### config.mk
export PLATFORM = ihp-sg13g2
export DESIGN_NAME = branch_resolver
export DESIGN_NICKNAME = d
export VERILOG_FILES = /design/src/rtl/branch_resolver_pkg.sv /design/src/rtl/comparator_n_bit.sv /design/src/rtl/branch_resolver.sv
export SDC_FILE = /design/constraint.sdc
export NUM_CORES = 1
export LEC_CHECK = 0
export BUFFER_PORTS_ARGS = -buffer_cell sg13g2_buf_2
export CORE_MARGIN = 22
export CORE_UTILIZATION = 50
export DETAILED_ROUTE_END_ITERATION = 7
export GPL_TIMING_DRIVEN = 0
export HOLD_SLACK_MARGIN = 0.15
export PLACE_DENSITY = 0.82
export SLEW_MARGIN = 20
export SYNTH_ARGS = -nofsm -noshare
export SYNTH_HDL_FRONTEND = slang
export SYNTH_HIERARCHICAL = 1
export SYNTH_SLANG_ARGS = --single-unit
### constraint.sdc
create_clock -name clk -period 2.5 [get_ports clk]
set_input_delay 0.125 -clock clk [delete_from_list [all_inputs] [get_ports clk]]
set_output_delay 0.125 -clock clk [all_outputs]
set_load 0.02 [all_outputs]
### src/rtl/branch_resolver_pkg.sv
// Shared definitions for the branch resolver slice:
// branch funct3 encodings and mispredict counter width.
package branch_resolver_pkg;

  localparam logic [2:0] F3_BEQ  = 3'b000;
  localparam logic [2:0] F3_BNE  = 3'b001;
  localparam logic [2:0] F3_BLT  = 3'b100;
  localparam logic [2:0] F3_BGE  = 3'b101;
  localparam logic [2:0] F3_BLTU = 3'b110;
  localparam logic [2:0] F3_BGEU = 3'b111;

  localparam int CNT_W = 16;
  localparam logic [CNT_W-1:0] CNT_MAX = '1;

endpackage

### src/rtl/comparator_n_bit.sv
// N-bit magnitude comparator, signed or unsigned.
// Ports: a_i, b_i, signed_i in; lt_o, eq_o, gt_o out.
module comparator_n_bit #(
  parameter int N = 32
) (
  input  logic [N-1:0] a_i,
  input  logic [N-1:0] b_i,
  input  logic         signed_i,
  output logic         lt_o,
  output logic         eq_o,
  output logic         gt_o
);

  logic lt_s;
  logic lt_u;

  assign lt_s = $signed(a_i) < $signed(b_i);
  assign lt_u = a_i < b_i;
  assign eq_o = a_i == b_i;
  assign lt_o = signed_i ? lt_s : lt_u;
  assign gt_o = !lt_o && !eq_o;

endmodule

### src/rtl/branch_resolver.sv
// Resolves conditional branches with a one-entry output register.
// Ports: clk, rst_n; in_valid/in_ready request with rs1, rs2,
// funct3, pc, imm, pred_taken; flush; out_valid/out_ready result
// with taken, next_pc, mispredict, illegal; mispredict_count.
module branch_resolver
  import branch_resolver_pkg::*;
#(
  parameter int XLEN = 32
) (
  input  logic             clk,
  input  logic             rst_n,
  input  logic             in_valid,
  output logic             in_ready,
  input  logic [XLEN-1:0]  rs1,
  input  logic [XLEN-1:0]  rs2,
  input  logic [2:0]       funct3,
  input  logic [XLEN-1:0]  pc,
  input  logic [XLEN-1:0]  imm,
  input  logic             pred_taken,
  input  logic             flush,
  output logic             out_valid,
  input  logic             out_ready,
  output logic             taken,
  output logic [XLEN-1:0]  next_pc,
  output logic             mispredict,
  output logic             illegal,
  output logic [CNT_W-1:0] mispredict_count
);

  logic            lt;
  logic            eq;
  logic            gt;
  logic            sgn;
  logic            tk_c;
  logic            ill_c;
  logic [XLEN-1:0] npc_c;
  logic            mis_c;

  logic            accept;
  logic            xfer;

  logic             valid_q, valid_d;
  logic             tk_q, tk_d;
  logic [XLEN-1:0]  npc_q, npc_d;
  logic             mis_q, mis_d;
  logic             ill_q, ill_d;
  logic [CNT_W-1:0] cnt_q, cnt_d;

  assign sgn = (funct3 == F3_BLT) || (funct3 == F3_BGE);

  comparator_n_bit #(
    .N(XLEN)
  ) u_cmp (
    .a_i     (rs1),
    .b_i     (rs2),
    .signed_i(sgn),
    .lt_o    (lt),
    .eq_o    (eq),
    .gt_o    (gt)
  );

  always_comb begin
    tk_c  = 1'b0;
    ill_c = 1'b0;
    unique case (funct3)
      F3_BEQ:  tk_c = eq;
      F3_BNE:  tk_c = !eq;
      F3_BLT:  tk_c = lt;
      F3_BGE:  tk_c = gt || eq;
      F3_BLTU: tk_c = lt;
      F3_BGEU: tk_c = gt || eq;
      default: ill_c = 1'b1;
    endcase
  end

  assign npc_c = tk_c ? (pc + imm) : (pc + XLEN'(4));
  assign mis_c = tk_c ^ pred_taken;

  assign in_ready = (!valid_q || out_ready) && !flush;
  assign accept   = in_valid && in_ready;
  assign xfer     = valid_q && out_ready && !flush;

  always_comb begin
    valid_d = valid_q;
    tk_d    = tk_q;
    npc_d   = npc_q;
    mis_d   = mis_q;
    ill_d   = ill_q;
    cnt_d   = cnt_q;
    if (flush) begin
      valid_d = 1'b0;
    end else if (accept) begin
      valid_d = 1'b1;
    end else if (xfer) begin
      valid_d = 1'b0;
    end
    if (accept) begin
      tk_d  = tk_c;
      npc_d = npc_c;
      mis_d = mis_c;
      ill_d = ill_c;
    end
    if (xfer && mis_q && (cnt_q != CNT_MAX)) begin
      cnt_d = cnt_q + 1'b1;
    end
  end

  always_ff @(posedge clk or negedge rst_n) begin
    if (!rst_n) begin
      valid_q <= 1'b0;
      tk_q    <= 1'b0;
      npc_q   <= '0;
      mis_q   <= 1'b0;
      ill_q   <= 1'b0;
      cnt_q   <= '0;
    end else begin
      valid_q <= valid_d;
      tk_q    <= tk_d;
      npc_q   <= npc_d;
      mis_q   <= mis_d;
      ill_q   <= ill_d;
      cnt_q   <= cnt_d;
    end
  end

  assign out_valid        = valid_q;
  assign taken            = tk_q;
  assign next_pc          = npc_q;
  assign mispredict       = mis_q;
  assign illegal          = ill_q;
  assign mispredict_count = cnt_q;

endmodule

==> results of run 1 <==
==> area by class of cell <==
cell class,instances,share of cell area [%]
Clock buffer,9,1.75
Inverter,49,2.20
Sequential cell,52,21.0
Timing Repair Buffer,213,16.6
Clock inverter,4,0.179
Buffer,38,3.23
Multi-Input combinational cell,646,55.1
==> registers in the layout, summed over array words and instances (netlist names) <==
name / flops
taken: 1
mispredict: 1
next_pc: 32
out_valid: 1
mispredict_count: 16
illegal: 1
==> cells in the mapped netlist, types with 14 or more instances <==
master,instances,area [sq um]
a21oi_1,37,336
a221oi_1,18,261
and2_1,16,145
buf_1,25,181
dfrbpq_1,52,2550
inv_1,49,267
nand2_1,86,624
nand2b_1,31,281
nand3_1,23,209
nand3b_1,14,178
nand4_1,26,283
nor2_1,57,414
nor2b_1,27,245
nor3_1,17,154
nor4_1,15,163
o21ai_1,107,971
xnor2_1,69,1000
xor2_1,31,450
==> layer usage <==
| metal | global-route usage [%] | vias to the layer above |
|---|---|---|
| Metal4 | 0.107 | 2 |
| Metal2 | 24.3 | 2718 |
| Metal5 | 0 | - |
| Metal3 | 15.4 | 166 |
| Metal1 | - | 3204 |
==> worst paths after layout <==
check	cells after the start	start	to
setup / recovery	21	rs2[25]	next_pc[31]
hold / removal	3	pc[31]	next_pc[31]
setup reg to reg	12	mispredict_count[0]	mispredict_count[9]
hold reg to reg	2	next_pc[18]	next_pc[18]
max in group asynchronous	5	rst_n	next_pc[31]
min in group asynchronous	3	rst_n	next_pc[14]
==> through the flow <==
| stage | TNS, ps | power (mW) | std cells |
|---|---|---|---|
| 2_1_floorplan | 0 | 1.84 | 787 |
| 3_3_place_gp | -7510 | 2.14 | 952 |
| 3_5_place_dp | -11980 | 2.17 | 976 |
| 4_1_cts | 0 | 2.64 | 993 |
| 5_1_grt | -674 | 2.78 | 1011 |
| 6_report | 0 | 2.66 | 1011 |
==> power by group through the flow <==
| stage | logic, mW | registers (mW) | clock network [mW] |
|---|---|---|---|
| 2_1_floorplan | 0.410 | 1.43 | 0 |
| 3_3_place_gp | 0.784 | 1.35 | 0 |
| 3_5_place_dp | 0.812 | 1.36 | 0 |
| 5_1_grt | 0.926 | 1.36 | 0.497 |
| 6_report | 0.844 | 1.35 | 0.467 |
| 4_1_cts | 0.820 | 1.35 | 0.474 |
==> layout by cell type (no fill, tap or decap), types with 3 or more instances in the layout <==
cell and n:
xnor2_1 69, buf_4 3, nand3b_1 14, a21o_1 13
a221oi_1 18, nand2_1 86, nand2b_1 31, nor2_1 57
or2_1 9, buf_8 18, nand3_1 23, inv_1 53
dfrbpq_1 52, a22oi_1 12, xor2_1 31, and3_1 7
or3_1 3, nor3_1 16, nor4_1 14, nor4_2 5
o21ai_1 107, buf_1 59, a21oi_1 36, and4_1 6
nand4_1 26, or4_1 3, and2_1 15, nor2b_1 26
mux2_1 7, buf_2 176
==> cell families (layout without fill, tap and decap cells) <==
group                     count (synthesis)  after routing  synth area share (%)
and+or+nand+nor                         352            352                  32.6
xor gates and xnor gates                100            100                  14.7
DFF                                      52             52                  25.8
muxes                                     7              7                  1.28
AOI/OAI and AO/OA                       187            187                  18.8
buffers and inverters                    89            313                  6.77
==> timing repair <==
item / 4_1_cts / 5_1_grt
setup buffers: 4 / 18
pin swaps: 4 / 23
cloned: 0 / 0
hold buffers: 2 / 0
setup endpoints to repair: 25 / 28
resized for setup: 9 / 16
endpoints found under the hold margin: 1 / 0
==> critical path, stage by stage <==
cell and delay (ps):
buf_2 80, xor2_1 110, nor4_2 180, nand3_1 170
nor3_2 140, nand4_1 160, buf_1 110, nor3_2 140
nor4_2 70, nand3b_1 110, o21ai_1 50, nand2b_1 90
nand2_2 80, nand4_1 200, nor2_2 100, nand3_1 120
nor2_2 140, nand4_1 110, nand3_1 70, xnor2_1 70
o21ai_1 80
==> impl_metrics.prom, run 1 <==
# TYPE chip_impl_metric gauge
chip_impl_info{name="outcome",value="completed"} 1
chip_impl_metric{name="count_of_final_setup_violators",unit=""} 0
chip_impl_metric{name="clk_pin_slew",unit="ps"} 30
chip_impl_info{name="setup_repair_after_global_routing_missed_its_margin",value="yes"} 1
chip_impl_metric{name="max-clock-path-buffers",unit=""} 2
chip_impl_metric{name="rows",unit=""} 37
chip_impl_metric{name="worst_slack",unit="ps"} 40.9
chip_impl_metric{name="routed_wire_length",unit="um"} 25400
chip_impl_metric{name="worst_hold_margin",unit="ps"} 165
chip_impl_metric{name="multiInputGateArea",unit="sq mm"} 0.00670
chip_impl_metric{name="synth.cell_area",unit="sq mm"} 0.00988
chip_impl_metric{name="fill_cells",unit=""} 1149
chip_impl_metric{name="avgViaCountPerCell",unit=""} 6.02
chip_impl_metric{name="slew-limit-headroom",unit="%"} 88.4
chip_impl_metric{name="die_h",unit="um"} 185
chip_impl_metric{name="h-tree-depth",unit=""} 3
chip_impl_metric{name="die_w",unit="um"} 185
chip_impl_metric{name="detail-route-antenna-nets",unit=""} 0
chip_impl_metric{name="leakage",unit="nW"} 524
chip_impl_metric{name="syn_area_per_cell",unit="sq um"} 12.6
chip_impl_metric{name="drv_fanout",unit=""} 0
chip_impl_metric{name="min_cycle_time_layout",unit="ps"} 2460
chip_impl_metric{name="critical_path.max_fanout",unit=""} 5
chip_impl_metric{name="power.share.sequential",unit="%"} 50.7
chip_impl_metric{name="gp_congestion",unit=""} 0.598
chip_impl_info{name="timing.critical_path.to_type",value="flop"} 1
chip_impl_metric{name="number_of_max_slew_violations_in_the_final_report",unit=""} 0
chip_impl_metric{name="setup.reg_to_reg.worst_slack",unit="ps"} 510
chip_impl_metric{name="final_design_area_no_fill",unit="sq mm"} 0.0121
chip_impl_metric{name="nets",unit=""} 1146
chip_impl_metric{name="p_switching",unit="uW"} 717
chip_impl_metric{name="placed_area",unit="sq mm"} 0.0116
chip_impl_metric{name="seqCellArea",unit="sq mm"} 0.00255
chip_impl_metric{name="worstPathArrival",unit="ps"} 2510
chip_impl_metric{name="ys_seq_area_share",unit="%"} 25.8
chip_impl_info{name="class_of_the_worst_hold_path",value="in -> reg"} 1
chip_impl_metric{name="wl_per_cell",unit="um"} 25.2
chip_impl_metric{name="drv.max_cap_violation_count",unit=""} 0
chip_impl_metric{name="power_frac_comb",unit="%"} 31.7
chip_impl_metric{name="place_hpwl",unit="um"} 21500
chip_impl_metric{name="finalClockSkew",unit="ps"} 1.82
chip_impl_metric{name="post_synth_num_cell_types",unit=""} 36
chip_impl_metric{name="ir_worst_vdd",unit="mV"} 4.15
chip_impl_metric{name="hold_viol",unit=""} 0
chip_impl_info{name="timing.setup.critical_path_class",value="in -> reg"} 1
chip_impl_metric{name="drt_first_iter_violations",unit=""} 410
chip_impl_metric{name="grt_start_max_net_pins",unit=""} 9
chip_impl_metric{name="area_growth_syn_to_layout",unit="%"} 22.9
chip_impl_metric{name="grt_antenna_before_repair",unit=""} 0
chip_impl_metric{name="layout_worst_path_cycle_share",unit="%"} 98.4
chip_impl_metric{name="routedLengthmetal2",unit="um"} 13000
chip_impl_metric{name="drt_drc",unit=""} 0
chip_impl_metric{name="globalRoute.totalOverflow",unit=""} 0
chip_impl_metric{name="grt_first_pass_wirelength",unit="um"} 38200
chip_impl_metric{name="worstPathRequired",unit="ps"} 2550
chip_impl_info{name="clock_tree.root_cell",value="buf_8"} 1
chip_impl_info{name="synth_flop_cell",value="dfrbpq_1"} 1
chip_impl_metric{name="dp_slack",unit="ps"} -675
chip_impl_metric{name="drive_above_1_share",unit="%"} 21.4
chip_impl_metric{name="dieArea",unit="sq mm"} 0.0341
chip_impl_metric{name="clk-insertion-delay-late",unit="ps"} 170
chip_impl_info{name="cts_tree",value="done"} 1
chip_impl_metric{name="clock.fmax",unit="MHz"} 407
chip_impl_metric{name="utilization",unit="%"} 62.0
chip_impl_info{name="top_layer",value="Metal5"} 1
chip_impl_metric{name="grtUsageTotal",unit="%"} 9.69
chip_impl_metric{name="num_vias",unit=""} 6090
chip_impl_metric{name="buffer_ports.inserted",unit=""} 165
chip_impl_metric{name="synth_seq_cells",unit=""} 52
chip_impl_metric{name="total_length_of_routed_metal3_wires",unit="um"} 11400
chip_impl_metric{name="ratio_of_total_power_to_cell_area",unit="mW/mm^2"} 219
chip_impl_metric{name="sink_count",unit=""} 52
chip_impl_metric{name="sw_frac_of_total",unit="%"} 27.0
chip_impl_metric{name="dr.pass1.iters",unit=""} 5
chip_impl_metric{name="diodes",unit=""} 0
chip_impl_metric{name="netlist_instances",unit=""} 787
chip_impl_metric{name="floorplan.initialDensity",unit="%"} 50.4
chip_impl_metric{name="p_clk_share",unit="%"} 17.6
chip_impl_metric{name="placeableCoreArea",unit="sq mm"} 0.0196
chip_impl_metric{name="cts_inserted_buffers",unit=""} 9
chip_impl_metric{name="yosys_warnings",unit=""} 4
chip_impl_metric{name="power_report.internal_total",unit="mW"} 1.94
chip_impl_info{name="timing.critical_path.from_type",value="input port"} 1
chip_impl_metric{name="metal4_length",unit="um"} 983
chip_impl_metric{name="first_global_vias",unit=""} 5857
chip_impl_metric{name="tightest_slew",unit="ps"} 292
chip_impl_metric{name="tapcell.inserted",unit=""} 0
chip_impl_metric{name="synth.net_count",unit=""} 924
chip_impl_metric{name="number_of_top_level_pins",unit=""} 190
Note: power is estimated with default switching activity, not from simulation.
==> run 2: changes to the inputs <==
RECOVER_POWER = 100   (was unset)
==> run 2 against run 1 <==
First-iteration DRC count decreased by 0.49%. Core utilization decreased by 0.50 points. Fmax increased by 0.49%. Die area unchanged. Flip-flop and latch count unchanged. Clock skew about the same. Hold slack got worse by 0.67 ps. Highest routed layer is now Metal4.
==> impl_metrics.prom, run 2 (synthesized netlist as in run 1, its figures left out) <==
# TYPE chip_impl_metric gauge
chip_impl_info{name="critical_path.reg2reg.endpoint",value="mispredict_count[9]"} 1
chip_impl_metric{name="min_cycle_time_layout",unit="ps"} 2450
chip_impl_metric{name="final_design_area_no_fill",unit="sq mm"} 0.0121
chip_impl_metric{name="globalRoute.totalOverflow",unit=""} 0
chip_impl_metric{name="slew-limit-headroom",unit="%"} 88.1
chip_impl_metric{name="fill_cells",unit=""} 1180
chip_impl_info{name="timing.critical_path.from_type",value="input port"} 1
chip_impl_info{name="timing.critical_path.to_type",value="flop"} 1
chip_impl_metric{name="drt_drc",unit=""} 0
chip_impl_metric{name="drv_fanout",unit=""} 0
chip_impl_metric{name="ratio_of_total_power_to_cell_area",unit="mW/mm^2"} 218
chip_impl_metric{name="floorplan.initialDensity",unit="%"} 50.4
chip_impl_metric{name="clk-insertion-delay-late",unit="ps"} 170
chip_impl_metric{name="dp_slack",unit="ps"} -675
chip_impl_metric{name="drv.max_cap_violation_count",unit=""} 0
chip_impl_metric{name="cp_bufs_invs",unit=""} 2
chip_impl_metric{name="layout_worst_path_cycle_share",unit="%"} 97.9
chip_impl_info{name="clock_tree.root_cell",value="buf_8"} 1
chip_impl_metric{name="buffer_ports.inserted",unit=""} 165
chip_impl_info{name="cts_tree",value="done"} 1
chip_impl_metric{name="dr.pass1.iters",unit=""} 5
chip_impl_info{name="cp-endpoint",value="next_pc[31]"} 1
chip_impl_metric{name="worstPathArrival",unit="ps"} 2490
chip_impl_metric{name="placeableCoreArea",unit="sq mm"} 0.0196
chip_impl_metric{name="max-clock-path-buffers",unit=""} 2
chip_impl_metric{name="setup.reg_to_reg.worst_slack",unit="ps"} 510
chip_impl_metric{name="routed_wire_length",unit="um"} 25300
chip_impl_metric{name="diodes",unit=""} 0
chip_impl_metric{name="area_growth_syn_to_layout",unit="%"} 21.9
chip_impl_metric{name="clock.fmax",unit="MHz"} 409
chip_impl_metric{name="leakage",unit="nW"} 521
chip_impl_metric{name="hold_viol",unit=""} 0
chip_impl_metric{name="grt_start_max_net_pins",unit=""} 9
chip_impl_metric{name="finalClockSkew",unit="ps"} 1.44
chip_impl_metric{name="critPathMaxStageDelay",unit="ps"} 190
chip_impl_info{name="crit_path_start",value="rs2[25]"} 1
chip_impl_metric{name="grt_antenna_before_repair",unit=""} 0
chip_impl_metric{name="die_h",unit="um"} 185
chip_impl_metric{name="avgViaCountPerCell",unit=""} 6.01
chip_impl_info{name="timing.critical_path.max_delay_family",value="simple AND/OR/NAND/NOR gates"} 1
chip_impl_metric{name="gp_congestion",unit=""} 0.598
chip_impl_metric{name="grtUsageTotal",unit="%"} 9.69
chip_impl_metric{name="detail-route-antenna-nets",unit=""} 0
chip_impl_metric{name="placed_area",unit="sq mm"} 0.0116
chip_impl_metric{name="count_of_final_setup_violators",unit=""} 0
chip_impl_metric{name="sink_count",unit=""} 52
chip_impl_metric{name="num_vias",unit=""} 6074
chip_impl_metric{name="worstPathRequired",unit="ps"} 2550
chip_impl_metric{name="critical_path.max_fanout",unit=""} 5
chip_impl_info{name="setup_repair_after_global_routing_missed_its_margin",value="yes"} 1
chip_impl_info{name="timing.critical_path.cells",value="buf_2 > xor2_1 > nor4_2 > nand3_1 > nor3_2 > nand4_1 > buf_1 > nor3_2 > nor4_2 > nand3b_1 > o21ai_1 > nand2b_1 > nand2_2 > nand4_1 > nor2_2 > nand3_1 > nor2_2 > nand4_1 > nand3_1 > xnor2_1 > o21ai_1"} 1
chip_impl_metric{name="tightest_slew",unit="ps"} 297
chip_impl_info{name="outcome",value="completed"} 1
chip_impl_metric{name="first_global_vias",unit=""} 5857
chip_impl_metric{name="drive_above_1_share",unit="%"} 16.0
chip_impl_metric{name="die_w",unit="um"} 185
chip_impl_metric{name="drt_first_iter_violations",unit=""} 408
chip_impl_metric{name="dieArea",unit="sq mm"} 0.0341
chip_impl_info{name="critical_path.reg2reg.startpoint",value="mispredict_count[0]"} 1
chip_impl_metric{name="clk_pin_slew",unit="ps"} 30
chip_impl_metric{name="ir_worst_vdd",unit="mV"} 4.22
chip_impl_metric{name="tapcell.inserted",unit=""} 0
chip_impl_metric{name="worst_hold_margin",unit="ps"} 164
chip_impl_info{name="class_of_the_worst_hold_path",value="in -> reg"} 1
chip_impl_metric{name="place_hpwl",unit="um"} 21500
chip_impl_metric{name="grt_first_pass_wirelength",unit="um"} 38200
chip_impl_metric{name="utilization",unit="%"} 61.5
chip_impl_metric{name="wl_per_cell",unit="um"} 25.0
chip_impl_metric{name="rows",unit=""} 37
chip_impl_info{name="mostFrequentLayoutCell",value="buf_2"} 1
chip_impl_metric{name="nets",unit=""} 1146
chip_impl_metric{name="number_of_max_slew_violations_in_the_final_report",unit=""} 0
chip_impl_metric{name="reg2reg_depth",unit=""} 12
chip_impl_metric{name="largest_register_ff_count",unit=""} 32
chip_impl_metric{name="worst_slack",unit="ps"} 53.0
chip_impl_metric{name="cts_inserted_buffers",unit=""} 9
chip_impl_info{name="holdCritStartpoint",value="pc[31]"} 1
chip_impl_info{name="mostFrequentLayoutCells",value="buf_2, buf_1, o21ai_1"} 1
chip_impl_metric{name="worst_path_depth",unit=""} 21
chip_impl_info{name="critPathSlowestCell",value="nand4_1"} 1
chip_impl_metric{name="h-tree-depth",unit=""} 3
chip_impl_info{name="timing.setup.critical_path_class",value="in -> reg"} 1
chip_impl_metric{name="number_of_top_level_pins",unit=""} 190
==> run 2: cell count changes in the layout (fill, tap and decap cells not counted) <==
cell | previous run | this run
buf_2 | 176 | 122
buf_1 | 59 | 113
==> run 2: layout make-up <==
class,count,area (sq um),share of cell area (%)
Multi-Input combinational cell,646,6700,55.6
Sequential cell,52,2550,21.1
Timing Repair Buffer,213,1910,15.9
Buffer,38,392,3.25
Inverter,49,267,2.21
Clock buffer,9,212,1.76
Clock inverter,4,21.8,0.181
==> run 2: metal layers <==
layer	routed length (um)	global-route usage, %
Metal2	12900	24.3
Metal3	11400	15.4
Metal4	997	0.107
Metal5	0	0
==> run 2: power breakdown <==
| part | switching, mW | internal [mW] |
|---|---|---|
| clock | 0.195 | 0.270 |
| combinational | 0.468 | 0.348 |
| sequential | 0.0484 | 1.30 |
| total | 0.711 | 1.91 |
==> run 2: worst min path at each step <==
| stage | to | depth (start not counted) |
|---|---|---|
| after floorplan | out_valid | 1 |
| after global routing | next_pc[31] | 3 |
| after global placement | out_valid | 2 |
| after CTS | next_pc[31] | 3 |
| after detailed placement | out_valid | 2 |
| final | next_pc[31] | 3 |
==> run 2: what timing repair did <==
item / 4_1_cts / 5_1_grt
pin swaps: 4 / 23
setup buffers: 4 / 18
hold buffers: 2 / 0
setup endpoints to repair: 25 / 28
hold endpoints to repair: 1 / 0
gates cloned: 0 / 0
gates resized for setup: 9 / 16
==> run 2: worst reg2reg max path, stage by stage, from the launching register on <==
cell and delay, ps:
dfrbpq_1 230, and2_1 140, and4_1 210, and4_1 240
nand4_1 230, nor2_1 110, nor2_1 40, buf_1 100
buf_1 160, and3_1 130, buf_1 110, nand4_1 80
xnor2_1 90
==> run 2: metrics by stage <==
step / setup TNS (ps) / cells / total power [mW]
floorplan: 0 / 787 / 1.84
global placement: -7510 / 952 / 2.14
detailed placement: -11980 / 976 / 2.17
CTS: 0 / 993 / 2.64
global route: -674 / 1011 / 2.75
finish: 0 / 1011 / 2.63
